This design was run with modified .lib files in place of the original ASAP7 PDK's. Gate delays, capacitances and power were changed (see the excerpt below), so these are not the results of the original ASAP7. The PDK's .lef, .gds and wire RC files are unchanged.

File: src/rtl/fft16_pkg.sv
// Shared constants, types and address helper for the 16-point FFT output reorder stage.
package fft16_pkg;

    localparam int DATA_W   = 32;
    localparam int N_POINTS = 16;
    localparam int RADIX    = 4;
    localparam int ADDR_W   = $clog2(N_POINTS);

    localparam logic [ADDR_W-1:0] LAST_BIN = ADDR_W'(N_POINTS - 1);

    typedef struct packed {
        logic [DATA_W-1:0] re;
        logic [DATA_W-1:0] im;
    } cplx_t;

    typedef enum logic {
        IDLE,
        STREAM
    } rd_state_e;

    // Lane l of group g holds bin 4*l+g.
    function automatic logic [ADDR_W-1:0] digit_rev4(input logic [1:0] l, input logic [1:0] g);
        return {l, g};
    endfunction

endpackage

File: src/rtl/fft16_output_reorder_if.sv
// Butterfly-group input bus and serial bin output bus of the reorder stage.
interface fft16_output_reorder_if;
    import fft16_pkg::*;

    logic              in_valid;
    logic              in_frame_start;
    logic [DATA_W-1:0] in0_real, in0_im;
    logic [DATA_W-1:0] in1_real, in1_im;
    logic [DATA_W-1:0] in2_real, in2_im;
    logic [DATA_W-1:0] in3_real, in3_im;

    logic              out_valid;
    logic [DATA_W-1:0] out_real, out_im;
    logic [ADDR_W-1:0] out_index;
    logic              out_last;
    logic              overflow;

    modport master (
        output in_valid, in_frame_start,
        output in0_real, in0_im, in1_real, in1_im, in2_real, in2_im, in3_real, in3_im,
        input  out_valid, out_real, out_im, out_index, out_last, overflow
    );

    modport slave (
        input  in_valid, in_frame_start,
        input  in0_real, in0_im, in1_real, in1_im, in2_real, in2_im, in3_real, in3_im,
        output out_valid, out_real, out_im, out_index, out_last, overflow
    );

endinterface

File: src/rtl/fft16_reorder_bank.sv
// Ping-pong frame store: four same-cycle lane writes, one registered read, bank chosen per side.
module fft16_reorder_bank
    import fft16_pkg::*;
(
    input  logic              clk,
    input  logic              reset,
    input  logic              wr_en_i,
    input  logic              wr_bank_i,
    input  logic [1:0]        wr_group_i,
    input  cplx_t             wr_data_i [RADIX],
    input  logic              rd_en_i,
    input  logic              rd_bank_i,
    input  logic [ADDR_W-1:0] rd_addr_i,
    output cplx_t             rd_data_o
);

    cplx_t mem_q [2][N_POINTS];
    cplx_t rd_data_q;

    // NOTE: the storage array is deliberately left out of reset so it maps onto plain RAM;
    // every bin is rewritten before a bank is ever read.
    always_ff @(posedge clk) begin
        if (wr_en_i) begin
            for (int l = 0; l < RADIX; l++) begin
                mem_q[wr_bank_i][digit_rev4(2'(l), wr_group_i)] <= wr_data_i[l];
            end
        end
    end

    always_ff @(posedge clk or posedge reset) begin
        if (reset) begin
            rd_data_q <= '0;
        end else if (rd_en_i) begin
            rd_data_q <= mem_q[rd_bank_i][rd_addr_i];
        end
    end

    assign rd_data_o = rd_data_q;

endmodule

File: src/rtl/fft16_output_reorder.sv
// Captures four butterfly groups per frame into a ping-pong store and streams bins 0..15 serially.
module fft16_output_reorder
    import fft16_pkg::*;
(
    input  logic                 clk,
    input  logic                 reset,
    fft16_output_reorder_if.slave bus
);

    logic [1:0]        group_q;
    logic              wr_bank_q;
    rd_state_e         state_q;
    logic [ADDR_W-1:0] rd_ptr_q;
    logic              rd_bank_q;
    logic              out_valid_q;
    logic              out_last_q;
    logic [ADDR_W-1:0] out_index_q;
    logic              overflow_q;

    logic [1:0] wr_group;
    logic       issue;
    logic       complete;
    logic       accept;
    cplx_t      lane_data [RADIX];
    cplx_t      rd_data;

    // A frame-start group always lands as group 0, dropping any partial frame.
    assign wr_group = bus.in_frame_start ? 2'd0 : group_q;
    assign issue    = (state_q == STREAM);
    assign complete = bus.in_valid && (wr_group == 2'd3);
    // The edge that issues bin 15 may hand straight over to the next frame.
    assign accept   = complete && (!issue || rd_ptr_q == LAST_BIN);

    assign lane_data[0] = {bus.in0_real, bus.in0_im};
    assign lane_data[1] = {bus.in1_real, bus.in1_im};
    assign lane_data[2] = {bus.in2_real, bus.in2_im};
    assign lane_data[3] = {bus.in3_real, bus.in3_im};

    // NOTE: all state here uses non-blocking assignments so every register sees pre-edge values.
    always_ff @(posedge clk or posedge reset) begin
        if (reset) begin
            group_q     <= 2'd0;
            wr_bank_q   <= 1'b0;
            state_q     <= IDLE;
            rd_ptr_q    <= '0;
            rd_bank_q   <= 1'b0;
            out_valid_q <= 1'b0;
            out_last_q  <= 1'b0;
            out_index_q <= '0;
            overflow_q  <= 1'b0;
        end else begin
            if (bus.in_valid) begin
                group_q <= wr_group + 2'd1;
            end

            out_valid_q <= issue;
            out_last_q  <= issue && (rd_ptr_q == LAST_BIN);
            if (issue) begin
                out_index_q <= rd_ptr_q;
            end

            if (accept) begin
                wr_bank_q <= ~wr_bank_q;
                rd_bank_q <= wr_bank_q;
                rd_ptr_q  <= '0;
                state_q   <= STREAM;
            end else begin
                if (complete) begin
                    overflow_q <= 1'b1;
                end
                if (issue) begin
                    rd_ptr_q <= rd_ptr_q + 1'b1;
                    if (rd_ptr_q == LAST_BIN) begin
                        state_q <= IDLE;
                    end
                end
            end
        end
    end

    fft16_reorder_bank u_bank (
        .clk        (clk),
        .reset      (reset),
        .wr_en_i    (bus.in_valid),
        .wr_bank_i  (wr_bank_q),
        .wr_group_i (wr_group),
        .wr_data_i  (lane_data),
        .rd_en_i    (issue),
        .rd_bank_i  (rd_bank_q),
        .rd_addr_i  (rd_ptr_q),
        .rd_data_o  (rd_data)
    );

    assign bus.out_valid = out_valid_q;
    assign bus.out_last  = out_last_q;
    assign bus.out_index = out_index_q;
    assign bus.overflow  = overflow_q;
    assign bus.out_real  = rd_data.re;
    assign bus.out_im    = rd_data.im;

endmodule
File: src/flat_wrapper.sv
// flat-port wrapper written by rule: the top's interface ports become plain ports
module fft16_output_reorder_flat import fft16_pkg::*;
  (clk, reset, bus_in_valid, bus_in_frame_start, bus_in0_real, bus_in0_im, bus_in1_real, bus_in1_im, bus_in2_real, bus_in2_im, bus_in3_real, bus_in3_im, bus_out_valid, bus_out_real, bus_out_im, bus_out_index, bus_out_last, bus_overflow);
  fft16_output_reorder_if bus_i ();
  input  logic clk;
  input  logic reset;
  input wire logic [$bits(bus_i.in_valid)-1:0] bus_in_valid;
  input wire logic [$bits(bus_i.in_frame_start)-1:0] bus_in_frame_start;
  input wire logic [$bits(bus_i.in0_real)-1:0] bus_in0_real;
  input wire logic [$bits(bus_i.in0_im)-1:0] bus_in0_im;
  input wire logic [$bits(bus_i.in1_real)-1:0] bus_in1_real;
  input wire logic [$bits(bus_i.in1_im)-1:0] bus_in1_im;
  input wire logic [$bits(bus_i.in2_real)-1:0] bus_in2_real;
  input wire logic [$bits(bus_i.in2_im)-1:0] bus_in2_im;
  input wire logic [$bits(bus_i.in3_real)-1:0] bus_in3_real;
  input wire logic [$bits(bus_i.in3_im)-1:0] bus_in3_im;
  output wire logic [$bits(bus_i.out_valid)-1:0] bus_out_valid;
  output wire logic [$bits(bus_i.out_real)-1:0] bus_out_real;
  output wire logic [$bits(bus_i.out_im)-1:0] bus_out_im;
  output wire logic [$bits(bus_i.out_index)-1:0] bus_out_index;
  output wire logic [$bits(bus_i.out_last)-1:0] bus_out_last;
  output wire logic [$bits(bus_i.overflow)-1:0] bus_overflow;
  assign bus_i.in_valid = bus_in_valid;
  assign bus_i.in_frame_start = bus_in_frame_start;
  assign bus_i.in0_real = bus_in0_real;
  assign bus_i.in0_im = bus_in0_im;
  assign bus_i.in1_real = bus_in1_real;
  assign bus_i.in1_im = bus_in1_im;
  assign bus_i.in2_real = bus_in2_real;
  assign bus_i.in2_im = bus_in2_im;
  assign bus_i.in3_real = bus_in3_real;
  assign bus_i.in3_im = bus_in3_im;
  assign bus_out_valid = bus_i.out_valid;
  assign bus_out_real = bus_i.out_real;
  assign bus_out_im = bus_i.out_im;
  assign bus_out_index = bus_i.out_index;
  assign bus_out_last = bus_i.out_last;
  assign bus_overflow = bus_i.overflow;
  fft16_output_reorder u_core (.clk(clk), .reset(reset), .bus(bus_i));
endmodule
File: config.mk
export PLATFORM = asap7
export DESIGN_NAME = fft16_output_reorder_flat
export DESIGN_NICKNAME = d
export VERILOG_FILES = /design/src/rtl/fft16_pkg.sv /design/src/rtl/fft16_output_reorder_if.sv /design/src/rtl/fft16_reorder_bank.sv /design/src/rtl/fft16_output_reorder.sv /design/src/flat_wrapper.sv
export SDC_FILE = /design/constraint.sdc
export NUM_CORES = 2
export LEC_CHECK = 0
export BUFFER_PORTS_ARGS = -buffer_cell BUFx2_ASAP7_75t_R
export CELL_PAD_IN_SITES_DETAIL_PLACEMENT = 0
export CELL_PAD_IN_SITES_GLOBAL_PLACEMENT = 1
export CORE_MARGIN = 2
export CORE_UTILIZATION = 37
export CORNER = TC
export CTS_CLUSTER_DIAMETER = 10
export DETAILED_ROUTE_END_ITERATION = 7
export GPL_ROUTABILITY_DRIVEN = 1
export PLACE_DENSITY_LB_ADDON = 0.1
export RECOVER_POWER = 50
export SLEW_MARGIN = 20
export SYNTH_ARGS = -nofsm -noshare
export SYNTH_HDL_FRONTEND = slang
export SYNTH_SLANG_ARGS = --single-unit
export TC_NLDM_LIB_FILES = /design/modified/asap7sc7p5t_AO_RVT_TT_nldm_211120.lib /design/modified/asap7sc7p5t_INVBUF_RVT_TT_nldm_220122.lib /design/modified/asap7sc7p5t_OA_RVT_TT_nldm_211120.lib /design/modified/asap7sc7p5t_SIMPLE_RVT_TT_nldm_211120.lib /design/modified/asap7sc7p5t_SEQ_RVT_TT_nldm_220123.lib
File: constraint.sdc
# times in ps, capacitances in fF
create_clock -name clk -period 390 [get_ports clk]
set_input_delay 78 -clock clk [delete_from_list [all_inputs] [get_ports clk]]
set_output_delay 78 -clock clk [all_outputs]
set_load 5 [all_outputs]
File: asap7_excerpts/config.mk
# From asap7/config.mk (excerpt)
# A value set with ?= is a default, which the design's own settings replace.
export DONT_USE_CELLS          = *x1p*_ASAP7* *xp*_ASAP7*
export DONT_USE_CELLS          += SDF* ICG*
export IO_PLACER_H             ?= M4
export IO_PLACER_V             ?= M5
export PLACE_DENSITY ?= 0.60
export MIN_ROUTING_LAYER       ?= M2
export MIN_CLK_ROUTING_LAYER   ?= M4
export MAX_ROUTING_LAYER       ?= M7
File: asap7_excerpts/tech.lef
# From asap7/lef/asap7_tech_1x_201209.lef (excerpt)
LAYER M2
  TYPE ROUTING ;
  DIRECTION HORIZONTAL ;
  WIDTH 0.018 ;
  PITCH 0.045 0.036 ;
END M2
LAYER M3
  TYPE ROUTING ;
  DIRECTION VERTICAL ;
  PITCH 0.036 ;
  WIDTH 0.018 ;
END M3
LAYER M4
  TYPE ROUTING ;
  DIRECTION HORIZONTAL ;
  PITCH 0.048 ;
  WIDTH 0.024 ;
END M4
LAYER M5
  TYPE ROUTING ;
  DIRECTION VERTICAL ;
  PITCH 0.048 ;
  WIDTH 0.024 ;
END M5
LAYER M6
  TYPE ROUTING ;
  DIRECTION HORIZONTAL ;
  PITCH 0.064 ;
  WIDTH 0.032 ;
END M6
LAYER M7
  TYPE ROUTING ;
  DIRECTION VERTICAL ;
  PITCH 0.064 ;
  WIDTH 0.032 ;
  TYPE ROUTING ;
  DIRECTION VERTICAL ;
END M7
# From asap7/lef/asap7sc7p5t_28_R_1x_220121a.lef (excerpt)
SITE asap7sc7p5t
  CLASS CORE ;
  SIZE 0.054 BY 0.270 ;
END asap7sc7p5t
File: asap7_excerpts/setRC.tcl
# From asap7/setRC.tcl (excerpt)
# kohm/um and fF/um, for estimates until the routed wires are extracted.
set_layer_rc -layer M2 -resistance 4.62311E-02 -capacitance 1.84542E-01
set_layer_rc -layer M3 -resistance 3.63251E-02 -capacitance 1.53955E-01
set_layer_rc -layer M4 -resistance 2.03083E-02 -capacitance 1.89434E-01
set_layer_rc -layer M5 -resistance 1.93005E-02 -capacitance 1.71593E-01
set_layer_rc -layer M6 -resistance 1.18619E-02 -capacitance 1.76146E-01
set_layer_rc -layer M7 -resistance 1.25311E-02 -capacitance 1.47030E-01
set_wire_rc -signal -resistance 3.23151E-02 -capacitance 1.73323E-01
set_wire_rc -clock -resistance 5.13971E-02 -capacitance 1.44549E-01
File: asap7_excerpts/modified/cells.lib
/* modified .lib: these are not the original PDK's values */
/* Excerpt of the modified library that the flow read. It holds, for a selection of cell families,
   the type with the most instances after synthesis. Some cells of the worst setup path after
   synthesis are included. Some of that path's arcs have their delay table, with only the index
   points near the path's slews and loads. Of an arc's conditions, only those that set its delay on
   the path are kept. Further tables are examples, with their first few index points only. Units and
   nominal conditions, the same in each file, are given once. Other cells, attributes and tables are
   omitted. */
/* /design/modified/asap7sc7p5t_AO_RVT_TT_nldm_211120.lib (modified) */
library (asap7sc7p5t_AO_RVT_TT_nldm_211120) {
  delay_model : table_lookup;
  capacitive_load_unit (1,ff);
  leakage_power_unit : "1pW";
  time_unit : "1ps";
  voltage_unit : "1V";
  nom_voltage : 0.7;
  lu_table_template (delay_template_7x7_x1) {
    variable_1 : input_net_transition;
    variable_2 : total_output_net_capacitance;
  }
  power_lut_template (power_template_7x7_x1) {
    variable_1 : input_transition_time;
    variable_2 : total_output_net_capacitance;
  }
  cell (AO21x1_ASAP7_75t_R) {
    area : 0.08748;
    leakage_power () {
      value : 127.4;
    }
    pin (Y) {
      direction : output;
      function : "(A1 * A2) + (B)";
      max_capacitance : 46.08;
      timing () {
        related_pin : "A1";
        timing_sense : positive_unate;
        timing_type : combinational;
        cell_rise (delay_template_7x7_x1) {
          index_1 ("5, 10");
          index_2 ("0.72, 1.44, 2.88");
          values ( \
            "12.1165, 14.4947, 18.816", \
            "12.9216, 15.2986, 19.616" \
          );
        }
      }
      internal_power () {
        related_pin : "B";
        when : "(!A1 * !A2)";
        rise_power (power_template_7x7_x1) {
          index_1 ("5, 10, 20");
          index_2 ("0.72, 1.44");
          values ( \
            "0.203155, 0.211303", \
            "0.194793, 0.202481", \
            "0.1866, 0.19308" \
          );
        }
      }
    }
    pin (A1) {
      direction : input;
      capacitance : 0.589387;
    }
    pin (A2) {
      direction : input;
      capacitance : 0.604221;
    }
    pin (B) {
      direction : input;
      capacitance : 0.604981;
    }
  }
}
/* /design/modified/asap7sc7p5t_INVBUF_RVT_TT_nldm_220122.lib (modified) */
library (asap7sc7p5t_INVBUF_RVT_TT_nldm_211120) {
  lu_table_template (delay_template_7x7_x1) {
    variable_1 : input_net_transition;
    variable_2 : total_output_net_capacitance;
  }
  cell (BUFx12f_ASAP7_75t_R) {
    area : 0.26244;
    pin (Y) {
      direction : output;
      function : "A";
      max_capacitance : 368.64;
      timing () {
        related_pin : "A";
        timing_sense : positive_unate;
        timing_type : combinational;
        cell_fall (delay_template_7x7_x1) {
          index_1 ("5, 10");
          index_2 ("5.76, 11.52, 23.04");
          values ( \
            "12.5149, 14.3325, 17.3644", \
            "13.9535, 15.776, 18.8229" \
          );
        }
      }
    }
    pin (A) {
      direction : input;
      capacitance : 2.27259;
    }
  }
  cell (BUFx2_ASAP7_75t_R) {
    area : 0.0729;
    leakage_power () {
      value : 143.247;
    }
    pin (Y) {
      direction : output;
      function : "A";
      max_capacitance : 92.16;
    }
    pin (A) {
      direction : input;
      capacitance : 0.518251;
    }
  }
  cell (BUFx6f_ASAP7_75t_R) {
    area : 0.1458;
    pin (Y) {
      direction : output;
      function : "A";
      max_capacitance : 184.32;
      timing () {
        related_pin : "A";
        timing_sense : positive_unate;
        timing_type : combinational;
        cell_fall (delay_template_7x7_x1) {
          index_1 ("5, 10, 20, 40, 80");
          index_2 ("2.88, 5.76, 11.52, 23.04");
          values ( \
            "12.209, 13.9403, 16.8354, 22.003", \
            "13.6181, 15.3509, 18.2518, 23.4273", \
            "16.3705, 18.0788, 20.98, 26.1432", \
            "21.0007, 22.7938, 25.7958, 31.0014", \
            "27.3954, 29.3472, 32.4745, 37.8149" \
          );
        }
      }
    }
    pin (A) {
      direction : input;
      capacitance : 1.16678;
    }
  }
  cell (INVx1_ASAP7_75t_R) {
    area : 0.04374;
    leakage_power () {
      value : 27.6258;
    }
    pin (Y) {
      direction : output;
      function : "!A";
      max_capacitance : 46.08;
      timing () {
        related_pin : "A";
        timing_sense : negative_unate;
        timing_type : combinational;
        cell_rise (delay_template_7x7_x1) {
          index_1 ("5, 10");
          index_2 ("0.72, 1.44, 2.88");
          values ( \
            "6.69994, 9.54601, 15.1082", \
            "8.43838, 11.2674, 16.7935" \
          );
        }
      }
    }
    pin (A) {
      direction : input;
      capacitance : 0.471145;
    }
  }
}
/* /design/modified/asap7sc7p5t_OA_RVT_TT_nldm_211120.lib (modified) */
library (asap7sc7p5t_OA_RVT_TT_nldm_211120) {
  lu_table_template (delay_template_7x7_x1) {
    variable_1 : input_net_transition;
    variable_2 : total_output_net_capacitance;
  }
  cell (OA211x2_ASAP7_75t_R) {
    area : 0.11664;
    leakage_power () {
      value : 82.3919;
    }
    pin (Y) {
      direction : output;
      function : "(A1 * B * C) + (A2 * B * C)";
      max_capacitance : 92.16;
      timing () {
        related_pin : "A1";
        timing_sense : positive_unate;
        timing_type : combinational;
        cell_rise (delay_template_7x7_x1) {
          index_1 ("5, 10");
          index_2 ("1.44, 2.88, 5.76");
          values ( \
            "23.9653, 27.7792, 34.147", \
            "25.2488, 29.0676, 35.4278" \
          );
        }
      }
    }
    pin (A1) {
      direction : input;
      capacitance : 0.541782;
    }
    pin (A2) {
      direction : input;
      capacitance : 0.573768;
    }
    pin (B) {
      direction : input;
      capacitance : 0.437131;
    }
    pin (C) {
      direction : input;
      capacitance : 0.448944;
    }
  }
}
/* /design/modified/asap7sc7p5t_SIMPLE_RVT_TT_nldm_211120.lib (modified) */
library (asap7sc7p5t_SIMPLE_RVT_TT_nldm_211120) {
  lu_table_template (delay_template_7x7_x1) {
    variable_1 : input_net_transition;
    variable_2 : total_output_net_capacitance;
  }
  power_lut_template (power_template_7x7_x1) {
    variable_1 : input_transition_time;
    variable_2 : total_output_net_capacitance;
  }
  cell (AND2x2_ASAP7_75t_R) {
    area : 0.08748;
    leakage_power () {
      value : 115.335;
    }
    pin (Y) {
      direction : output;
      function : "(A * B)";
      max_capacitance : 92.16;
    }
    pin (A) {
      direction : input;
      capacitance : 0.473659;
    }
    pin (B) {
      direction : input;
      capacitance : 0.515796;
    }
  }
  cell (AND2x4_ASAP7_75t_R) {
    area : 0.1458;
    pin (Y) {
      direction : output;
      function : "(A * B)";
      max_capacitance : 184.32;
      timing () {
        related_pin : "B";
        timing_sense : positive_unate;
        timing_type : combinational;
        cell_rise (delay_template_7x7_x1) {
          index_1 ("10, 20, 40");
          index_2 ("2.88, 5.76, 11.52");
          values ( \
            "16.1431, 19.0073, 24.0324", \
            "18.7017, 21.5586, 26.5829", \
            "22.6181, 25.5465, 30.6514" \
          );
        }
      }
    }
    pin (A) {
      direction : input;
      capacitance : 1.00236;
    }
    pin (B) {
      direction : input;
      capacitance : 0.966689;
    }
  }
  cell (NAND2x1_ASAP7_75t_R) {
    area : 0.08748;
    leakage_power () {
      value : 53.8289;
    }
    pin (Y) {
      direction : output;
      function : "(!A) + (!B)";
      max_capacitance : 46.08;
      timing () {
        related_pin : "B";
        timing_sense : negative_unate;
        timing_type : combinational;
        cell_rise (delay_template_7x7_x1) {
          index_1 ("10, 20, 40");
          index_2 ("1.44, 2.88, 5.76");
          values ( \
            "8.55959, 12.3775, 19.8849", \
            "10.9069, 14.7235, 22.1978", \
            "14.633, 19.426, 27.1805" \
          );
        }
      }
    }
    pin (A) {
      direction : input;
      capacitance : 0.792146;
    }
    pin (B) {
      direction : input;
      capacitance : 0.792265;
    }
  }
  cell (NOR2x1_ASAP7_75t_R) {
    area : 0.08748;
    leakage_power () {
      value : 45.9552;
    }
    pin (Y) {
      direction : output;
      function : "(!A * !B)";
      max_capacitance : 46.08;
      timing () {
        related_pin : "A";
        timing_sense : negative_unate;
        timing_type : combinational;
        cell_rise (delay_template_7x7_x1) {
          index_1 ("5, 10");
          index_2 ("0.72, 1.44, 2.88");
          values ( \
            "6.55228, 8.53302, 12.4351", \
            "7.6138, 9.61018, 13.5326" \
          );
        }
      }
      internal_power () {
        related_pin : "B";
        rise_power (power_template_7x7_x1) {
          index_1 ("5, 10, 20");
          index_2 ("0.72, 1.44");
          values ( \
            "0.344402, 0.351152", \
            "0.333483, 0.343869", \
            "0.325986, 0.33152" \
          );
        }
      }
    }
    pin (A) {
      direction : input;
      capacitance : 1.01137;
    }
    pin (B) {
      direction : input;
      capacitance : 1.02735;
    }
  }
  cell (OR4x1_ASAP7_75t_R) {
    area : 0.10206;
    leakage_power () {
      value : 63.0671;
    }
    pin (Y) {
      direction : output;
      function : "(A) + (B) + (C) + (D)";
      max_capacitance : 46.08;
      timing () {
        related_pin : "B";
        timing_sense : positive_unate;
        timing_type : combinational;
        cell_fall (delay_template_7x7_x1) {
          index_1 ("5, 10, 20");
          index_2 ("1.44, 2.88");
          values ( \
            "23.4278, 27.4613", \
            "24.0547, 28.0778", \
            "25.3786, 29.4011" \
          );
        }
      }
    }
    pin (A) {
      direction : input;
      capacitance : 0.542519;
    }
    pin (B) {
      direction : input;
      capacitance : 0.502188;
    }
    pin (C) {
      direction : input;
      capacitance : 0.498477;
    }
    pin (D) {
      direction : input;
      capacitance : 0.516181;
    }
  }
  cell (TIEHIx1_ASAP7_75t_R) {
    area : 0.04374;
    leakage_power () {
      value : 0.605015;
    }
    pin (H) {
      direction : output;
      function : "1";
    }
  }
  cell (XNOR2x1_ASAP7_75t_R) {
    area : 0.17496;
    leakage_power () {
      value : 195.172;
    }
    pin (Y) {
      direction : output;
      function : "(A * B) + (!A * !B)";
      max_capacitance : 46.08;
      timing () {
        related_pin : "B";
        timing_sense : positive_unate;
        timing_type : combinational;
        when : "A";
        cell_rise (delay_template_7x7_x1) {
          index_1 ("10, 20");
          index_2 ("0.72, 1.44");
          values ( \
            "17.8446, 19.6524", \
            "19.8611, 21.626" \
          );
        }
      }
    }
    pin (A) {
      direction : input;
      capacitance : 1.53476;
    }
    pin (B) {
      direction : input;
      capacitance : 1.53151;
    }
  }
}
/* /design/modified/asap7sc7p5t_SEQ_RVT_TT_nldm_220123.lib (modified) */
library (asap7sc7p5t_SEQ_RVT_TT_nldm_220123) {
  lu_table_template (delay_template_7x7) {
    variable_1 : input_net_transition;
    variable_2 : total_output_net_capacitance;
  }
  power_lut_template (passive_power_template_7x1) {
    variable_1 : input_transition_time;
  }
  cell (DFFASRHQNx1_ASAP7_75t_R) {
    area : 0.37908;
    pin (QN) {
      direction : output;
      function : "IQN";
      max_capacitance : 46.08;
      timing () {
        related_pin : "CLK";
        timing_sense : non_unate;
        timing_type : rising_edge;
        cell_fall (delay_template_7x7) {
          index_1 ("5, 10, 20");
          index_2 ("0.72, 1.44");
          values ( \
            "53.3626, 59.2957", \
            "55.1084, 61.0551", \
            "58.5329, 64.4812" \
          );
        }
      }
    }
    pin (CLK) {
      direction : input;
      capacitance : 0.449012;
    }
    pin (D) {
      direction : input;
      capacitance : 0.544829;
    }
    pin (RESETN) {
      direction : input;
      capacitance : 0.717596;
    }
    pin (SETN) {
      direction : input;
      capacitance : 1.04707;
    }
    ff (IQN,IQNN) {
      clear : "!SETN";
      clocked_on : "CLK";
      next_state : "!D";
      preset : "!RESETN";
    }
  }
  cell (DFFHQNx1_ASAP7_75t_R) {
    area : 0.2916;
    leakage_power () {
      value : 135.545;
    }
    pin (QN) {
      direction : output;
      function : "IQN";
      max_capacitance : 46.08;
    }
    pin (CLK) {
      direction : input;
      capacitance : 0.460494;
      internal_power () {
        when : "(!D * !QN)";
        fall_power (passive_power_template_7x1) {
          index_1 ("5, 10");
          values ( \
            "0.895186, 0.889832" \
          );
        }
      }
    }
    pin (D) {
      direction : input;
      capacitance : 0.542057;
    }
    ff (IQN,IQNN) {
      clocked_on : "CLK";
      next_state : "!D";
    }
  }
}
# results with the modified .lib
## After elaboration in Yosys (flattened, before gate mapping)

Memories as Yosys holds them, arrays and structs flattened.
Cells that the tools add are included.

| operators by class | value |
|---|---|
| mux-type cells | 3094 |
| reduce and logical (&&, ||, !) cells | 11 |
| bitwise operators | 3079 |
| equal/unequal tests | 2 |
| add/subtract/negate cells | 2 |
| $lt $le $gt $ge | 9 |

Operators with widths:

| kind | count |
|---|---|
| 1024-bit 2-to-1 mux | 4 |
| 1-bit 2-to-1 mux | 3076 |
| 1-bit OR | 3072 |
| 64-bit demux with 4-bit select | 4 |
| 64-bit 2-to-1 mux | 6 |
| 64-bit binary-select mux with 4-bit select | 1 |
| 5-bit >= comparator (second input constant) | 5 |
| 5-bit by 1-bit less-than comparator with 1-bit output (second input constant) | 4 |
| 4-bit NOT with 5-bit output | 3 |
| 4-bit 2-to-1 mux | 2 |
| 1-bit logical AND | 7 |
| 2-bit NOT with 5-bit output | 1 |
| 3-bit NOT with 5-bit output | 1 |
| 4-bit by 1-bit adder with 4-bit output (second input constant) | 1 |
| 4-bit equality test (second input constant) | 1 |
| 2-bit by 1-bit adder with 2-bit output (second input constant) | 1 |
| 2-bit equality test (second input constant) | 1 |
| 2-bit 2-to-1 mux | 1 |
| 1-bit NOT | 2 |
| 2-bit AND reduction | 1 |
| 2-bit nonzero test | 1 |
| 1-bit logical NOT | 1 |
| 1-bit logical OR | 1 |

| word-level totals | value |
|---|---|
| word-level logic and storage cells | 6209 |
| memories | 1 |
| RAM bits | 2048 |
| flip-flop bits (word level) | 80 |
| input bits | 260 |
| output and inout bits | 71 |

Memories:

| name | depth | width | read ports | clocked after Yosys merged registers in | write ports | line | text |
|---|---|---|---|---|---|---|---|
| u_core.u_bank.mem_q | 2 | 1024 | 1 | 0 | 1 | fft16_reorder_bank.sv:17 | `cplx_t mem_q [2][N_POINTS];` |

## Logic depth before layout (Yosys ltp)

| logic depth | value |
|---|---|
| depth after elaboration | 10 |
| mapped depth | 10 |
| gate-level depth less buffers | 5 |

## Modules after synthesis

Synthesis repeated with hierarchy kept, for this count alone.

| second synthesis, totals | value |
|---|---|
| cell total of the unflattened synthesis | 10838 |
| area total of the unflattened synthesis | 1402.713 µm² |

By module, submodules not included:

| module | instances | cells an instance | area each (µm²) | seq. area each (µm²) |
|---|---|---|---|---|
| fft16_reorder_bank | 1 | 10761 | 1391.165 | 621.458 |
| fft16_output_reorder | 1 | 77 | 11.547 | 6.065 |

## Least setup slack after synthesis

No wires, ideal clock.

| path | value |
|---|---|
| path type | register -> register |
| start point | reg u_core.rd_ptr_q[0] |
| end point | reg u_core.wr_bank_q |
| cell stages (with the launch flop) | 10 |
| path buffers | 5 |
| setup slack | 145.3 ps |
| period minus slack after synthesis | 244.7 ps |
| arrival | 215.6 ps |
| data required time | 360.9 ps |
| setup time | 29.1 ps |
| path through | DFFASRHQNx1 -> BUFx6f -> BUFx12f -> BUFx12f -> BUFx6f -> BUFx4f -> OR4x1 -> NAND2x1 -> AND2x4 -> XNOR2x1 |

| on the way | value |
|---|---|
| cells in the longest elaborated chain, start to end | 3 |

RTL lines:

| what | line | text |
|---|---|---|
| start: declaration | fft16_output_reorder.sv:13 | `logic [ADDR_W-1:0] rd_ptr_q;` |
| start signal: assignment | fft16_output_reorder.sv:72 | `rd_ptr_q <= rd_ptr_q + 1'b1;` |
| 4-bit equality test | fft16_output_reorder.sv:32 | `assign accept = complete && (!issue \|\| rd_ptr_q == LAST_BIN);` |
| 1-bit logical OR | fft16_output_reorder.sv:32 |  |
| 1-bit logical AND | fft16_output_reorder.sv:32 |  |
| end signal: assignment | fft16_output_reorder.sv:63 | `wr_bank_q <= ~wr_bank_q;` |
| end: declaration | fft16_output_reorder.sv:11 | `logic wr_bank_q;` |

Every way passes these cells.
A chain may end at the register's enable or synchronous reset.

## Final worst setup path

| path | value |
|---|---|
| start point | reg u_core.rd_bank_q |
| end point | reg u_core.u_bank.rd_data_q, in the netlist u_core.u_bank.rd_data_o[60] |

| on the way | value |
|---|---|
| cells in the longest elaborated chain, start to end | 4 |

RTL lines:

| what | line | text |
|---|---|---|
| start: declaration | fft16_output_reorder.sv:14 | `logic rd_bank_q;` |
| start signal: assignment | fft16_output_reorder.sv:64 | `rd_bank_q <= wr_bank_q;` |
| memory 2 x 1024 bit | -- |  |
| 64-bit binary-select mux with 4-bit select | fft16_reorder_bank.sv:34 | `rd_data_q <= mem_q[rd_bank_i][rd_addr_i];` |
| 64-bit 2-to-1 mux (implied by the code) (2 in series) | fft16_reorder_bank.sv:34 |  |
| end signal: assignment | fft16_reorder_bank.sv:34 |  |
| end: declaration | fft16_reorder_bank.sv:18 | `cplx_t rd_data_q;` |

Every way passes these cells. The select of a mux whose other input is x is not followed.

## Use of the excerpt's cells after synthesis

Instances and area:

| library cell | count | area (µm²) |
|---|---|---|
| AO21x1 | 2126 | 185.982 |
| DFFHQNx1 | 2048 | 597.197 |
| NOR2x1 | 1978 | 173.035 |
| NAND2x1 | 1208 | 105.676 |
| INVx1 | 922 | 40.328 |
| BUFx2 | 911 | 66.412 |
| OA211x2 | 769 | 89.696 |
| OR4x1 | 193 | 19.698 |
| AND2x2 | 155 | 13.559 |
| DFFASRHQNx1 | 80 | 30.326 |
| BUFx6f | 5 | 0.729 |
| BUFx12f | 2 | 0.525 |
| XNOR2x1 | 1 | 0.175 |
| AND2x4 | 1 | 0.146 |
| TIEHIx1 | 1 | 0.044 |
| types not in the excerpt (17) | 535 | 59.268 |
| total | 10935 | 1382.796 |

## Worst setup path after synthesis, arc by arc

No wires, ideal clock.

| launch | value |
|---|---|
| path type | register -> register |
| clock arrival at the launching flip-flop | 0.0 ps |

Arc by arc:

| library cell | timing arc | transitions | input slew (ps) | fanout | load (fF) | cell delay (ps) |
|---|---|---|---|---|---|---|
| DFFASRHQNx1 | CLK->QN | rise->fall | 0.0 | 1 | 1.17 | 55.3 |
| BUFx6f | A->Y | fall->fall | 25.8 | 5 | 4.93 | 18.9 |
| BUFx12f | A->Y | fall->fall | 8.3 | 10 | 10.02 | 14.8 |
| BUFx12f | A->Y | fall->fall | 8.7 | 10 | 8.48 | 14.4 |
| BUFx6f | A->Y | fall->fall | 7.9 | 10 | 7.14 | 15.5 |
| BUFx4f | A->Y | fall->fall | 9.8 | 10 | 7.55 | 18.4 |
| OR4x1 | B->Y | fall->fall | 13.3 | 3 | 2.26 | 26.8 |
| NAND2x1 | B->Y | fall->rise | 15.3 | 3 | 2.81 | 13.5 |
| AND2x4 | B->Y | rise->rise | 22.1 | 4 | 4.16 | 20.4 |
| XNOR2x1 | B->Y | rise->rise | 11.6 | 1 | 0.54 | 17.7 |

| end of the path | value |
|---|---|
| arrival | 215.6 ps |
| data required time | 360.9 ps |
| setup slack | 145.3 ps |

# results with the modified .lib
==> flow_summary.yaml <==
status:
  status: "finished with violations"
  failed_checks: "max-capacitance violations, max-slew violations"
clock_network:
  cts_setup_buffers: 0
  clkSlewWorstSetupHoldPaths_ps: 15
  cts.path.max_buffers: 4
  clkSinkCount: 2128
  htreeDepth: 4
  insertion_delay_ps: 97
  cts_tree: "built"
  cts_root_buf: "BUFx16f"
  numCtsBuffers: 142
logic_synthesis:
  synth.cell_area_um2: 1380
  yosysUniqueCellTypes: 32
  avgSynthCellArea_um2: 0.126
  ys_warn_count: 1
  synth_seq_cells: 2128
  ys_seq_area_share_pct: 45.4
  synthCells: 10900
finish:
  fin_nets: 11600
  layout.cells.non_filler: 12100
  multiInputGateArea_um2: 642
  regArea_um2: 628
  area_growth_pct: 8.89
  nFillCells: 18100
  antenna_cells: 0
  final_util_pct: 40.6
  final_common_cell: "AO21x1"
  drive_gt1_share_pct: 22.5
  most-common-layout-cells: "2,126 x AO21x1, 2,048 x DFFHQNx1, 1,978 x NOR2x1"
  final_cell_area_um2: 1510
setup_path:
  crit-reg2reg-launch: "u_core.rd_bank_q$_DFFE_PP0P_"
  rr_endpoint: "u_core.u_bank.rd_data_o[60]$_DFFE_PP0P_"
  worstPathArrival_ps: 462
  r2r_cells: 7
  cp_max_fo: 63
  crit_type: "reg -> reg"
  setup.worst_path.start_class: "flip-flop"
  r2r_slack_ps: 13
  crit_path_end_kind: "flip-flop"
  worstPathRequired_ps: 475
floorplan:
  num_rows: 225
  die_area_um2: 4240
  die_h_um: 65.1
  die_w_um: 65.1
  start_util_pct: 37.3
  core-area_um2: 3710
  pin_count: 331
grt:
  grt_pass1_vias: 83500
  grt_max_degree: 104
  grt_pass1_wl_mm: 57.2
  track_usage_pct: 11.1
  grt_overflow: 0
place:
  place_inst: 11300
  gp_congestion: 0.564
  place_hpwl_mm: 26.0
  placed_cell_area_um2: 1400
  pre_cts_slack_ps: 39.4
  port_buffers: 330
power_and_ir_drop:
  p_sw_mw: 12.2
  leakagePower_nw: 898
  ir_drop_mv: 10.5
  combPwrFrac_pct: 39.4
  swShare_pct: 24.3
  internal_power_mw: 38.1
  powerDensity_nw_per_um2: 33500
  pwr-share-clk_pct: 16.4
  power_mw: 50.4
  seqPwrFrac_pct: 44.3
sta:
  rsz0062_at_grt: "false"
  fin_hold_ws_ps: 20.1
  max_freq_mhz: 2650
  drv_slew: 97
  finClkSkew_ps: 7.86
  final_hold_viol_count: 0
  fin_crit_sh_pct: 96.7
  layout_min_cycle_time_ps: 377
  setup_viol: 0
  relSlewSlack_pct: -23.2
  tightest_slew_ps: 394
  tns_ps: 0
  finalWorstSetupSlack_ps: 12.9
detailed_routing:
  drtAntennaViolNets: 0
  drc_errors: 0
  drtIter0Drc: 2219
  num_vias: 98200
  dr.pass1.iters: 5
  via_per_inst: 8.10
  post_drt_wl_per_cell_um: 3.39
  wl_mm: 41.1
flow_run:
  maxCapViolCount: 1
hold_path:
  hold_path_end: "u_core.u_bank.mem_q[0][60]$_DFFE_PP_"
  hold_path_class: "in -> reg"
  hold_depth: 3
  hp-start: "bus_in3_real[28]"
==> per-layer routing <==
layer	part of all wire [%]	track usage, %	vias to the layer above	wire (µm)
M7	0	0	-	0
M2	46	29.7	55900	19000
M1	-	-	36800	-
M3	41	19.3	4978	16900
M5	2.1	1.56	0	877
M4	10	4.01	488	4240
M6	0	0	0	0
==> worst max-delay path by stage <==
stage,from,depth (start not counted),endpoint
floorplan,reset,1,u_core.bus.out_index[0]$_DFFE_PP0P_
global placement,u_core.rd_ptr_q[0]$_DFFE_PP0P_,6,u_core.u_bank.rd_data_o[19]$_DFFE_PP0P_
detailed placement,u_core.rd_ptr_q[0]$_DFFE_PP0P_,6,u_core.u_bank.rd_data_o[23]$_DFFE_PP0P_
CTS,u_core.u_bank.rd_data_o[27]$_DFFE_PP0P_,2,bus_out_im[27]
global route,u_core.wr_bank_q$_DFFE_PP0P_,6,u_core.u_bank.mem_q[1][142]$_DFFE_PP_
finish,u_core.rd_bank_q$_DFFE_PP0P_,7,u_core.u_bank.rd_data_o[60]$_DFFE_PP0P_
==> power by group through the flow <==
stage          sequential, mW  clock, mW  combinational (mW)
2_1_floorplan            22.3          0                17.6
3_3_place_gp             22.6          0                19.6
3_5_place_dp             22.6          0                19.6
4_1_cts                  22.3       8.30                19.8
5_1_grt                  22.5       8.49                20.6
6_report                 22.3       8.25                19.8
==> synthesized netlist by cell type <==
library cell,number,area share [%]
BUFx2,911,4.8
OR4x1,193,1.4
OR3x1,2,0.013
AO32x1,77,0.65
OR5x1,64,0.54
BUFx6f,5,0.053
AND4x2,1,0.0084
AO33x2,53,0.56
BUFx4f,10,0.084
DFFASRHQNx1,80,2.2
TIEHIx1,1,0.0032
OAI21x1,1,0.0084
AO21x1,2126,13
OA21x2,197,1.5
OA33x2,2,0.021
INVx2,2,0.0084
AND2x2,155,0.98
BUFx12f,2,0.038
OA211x2,769,6.5
AND3x1,4,0.025
BUFx3,47,0.30
XNOR2x1,1,0.013
AND2x4,1,0.011
AND4x1,2,0.015
INVx4,1,0.0063
AOI21x1,2,0.017
AND5x1,65,0.55
NOR2x1,1978,13
DFFHQNx1,2048,43
NAND2x1,1208,7.6
OR2x2,5,0.032
INVx1,922,2.9
==> kinds of logic (layout without fill, tap and decap cells) <==
kind of cell	Yosys count	count (layout)	synth area share, %
XOR/XNOR	1	1	0.0127
other	1	80	0.00316
AND/OR/NAND/NOR	3678	3678	23.8
AO/OA/AOI/OAI	3227	3227	22.6
flip-flops	2128	2128	45.4
buffers and inverters	1900	2334	8.21
==> repair_timing <==
action / CTS / global route
endpoints found under the hold margin: 2036 / 0
gates resized for setup: 0 / 0
hold buffers: 533 / 0
==> registers in the layout, summed over array words and instances (netlist names), 2 cells and up <==
signal / flops
u_core.group_q: 2
u_core.u_bank.rd_data_o: 64
u_core.u_bank.mem_q: 2048
u_core.bus.out_index: 4
u_core.rd_ptr_q: 4
==> worst max-delay path, stage by stage, from the launching register on <==
cell and delay, ps:
DFFASRHQNx1 62, BUFx3 24, BUFx10 23, BUFx6f 43, OA211x2 67, OA21x2 23, OR4x1 30, AND5x1 21
==> area by class of cell <==
cell class / instances / share of cell area [%]
multi-input combinational: 6906 / 42.6
sequential: 2128 / 41.7
timing repair buffer: 1163 / 6.31
clock buffer: 163 / 4.53
inverter: 925 / 2.70
tap: 677 / 1.31
clock inverter: 83 / 0.624
tie: 80 / 0.232
Power figures use the tool's default switching activity.
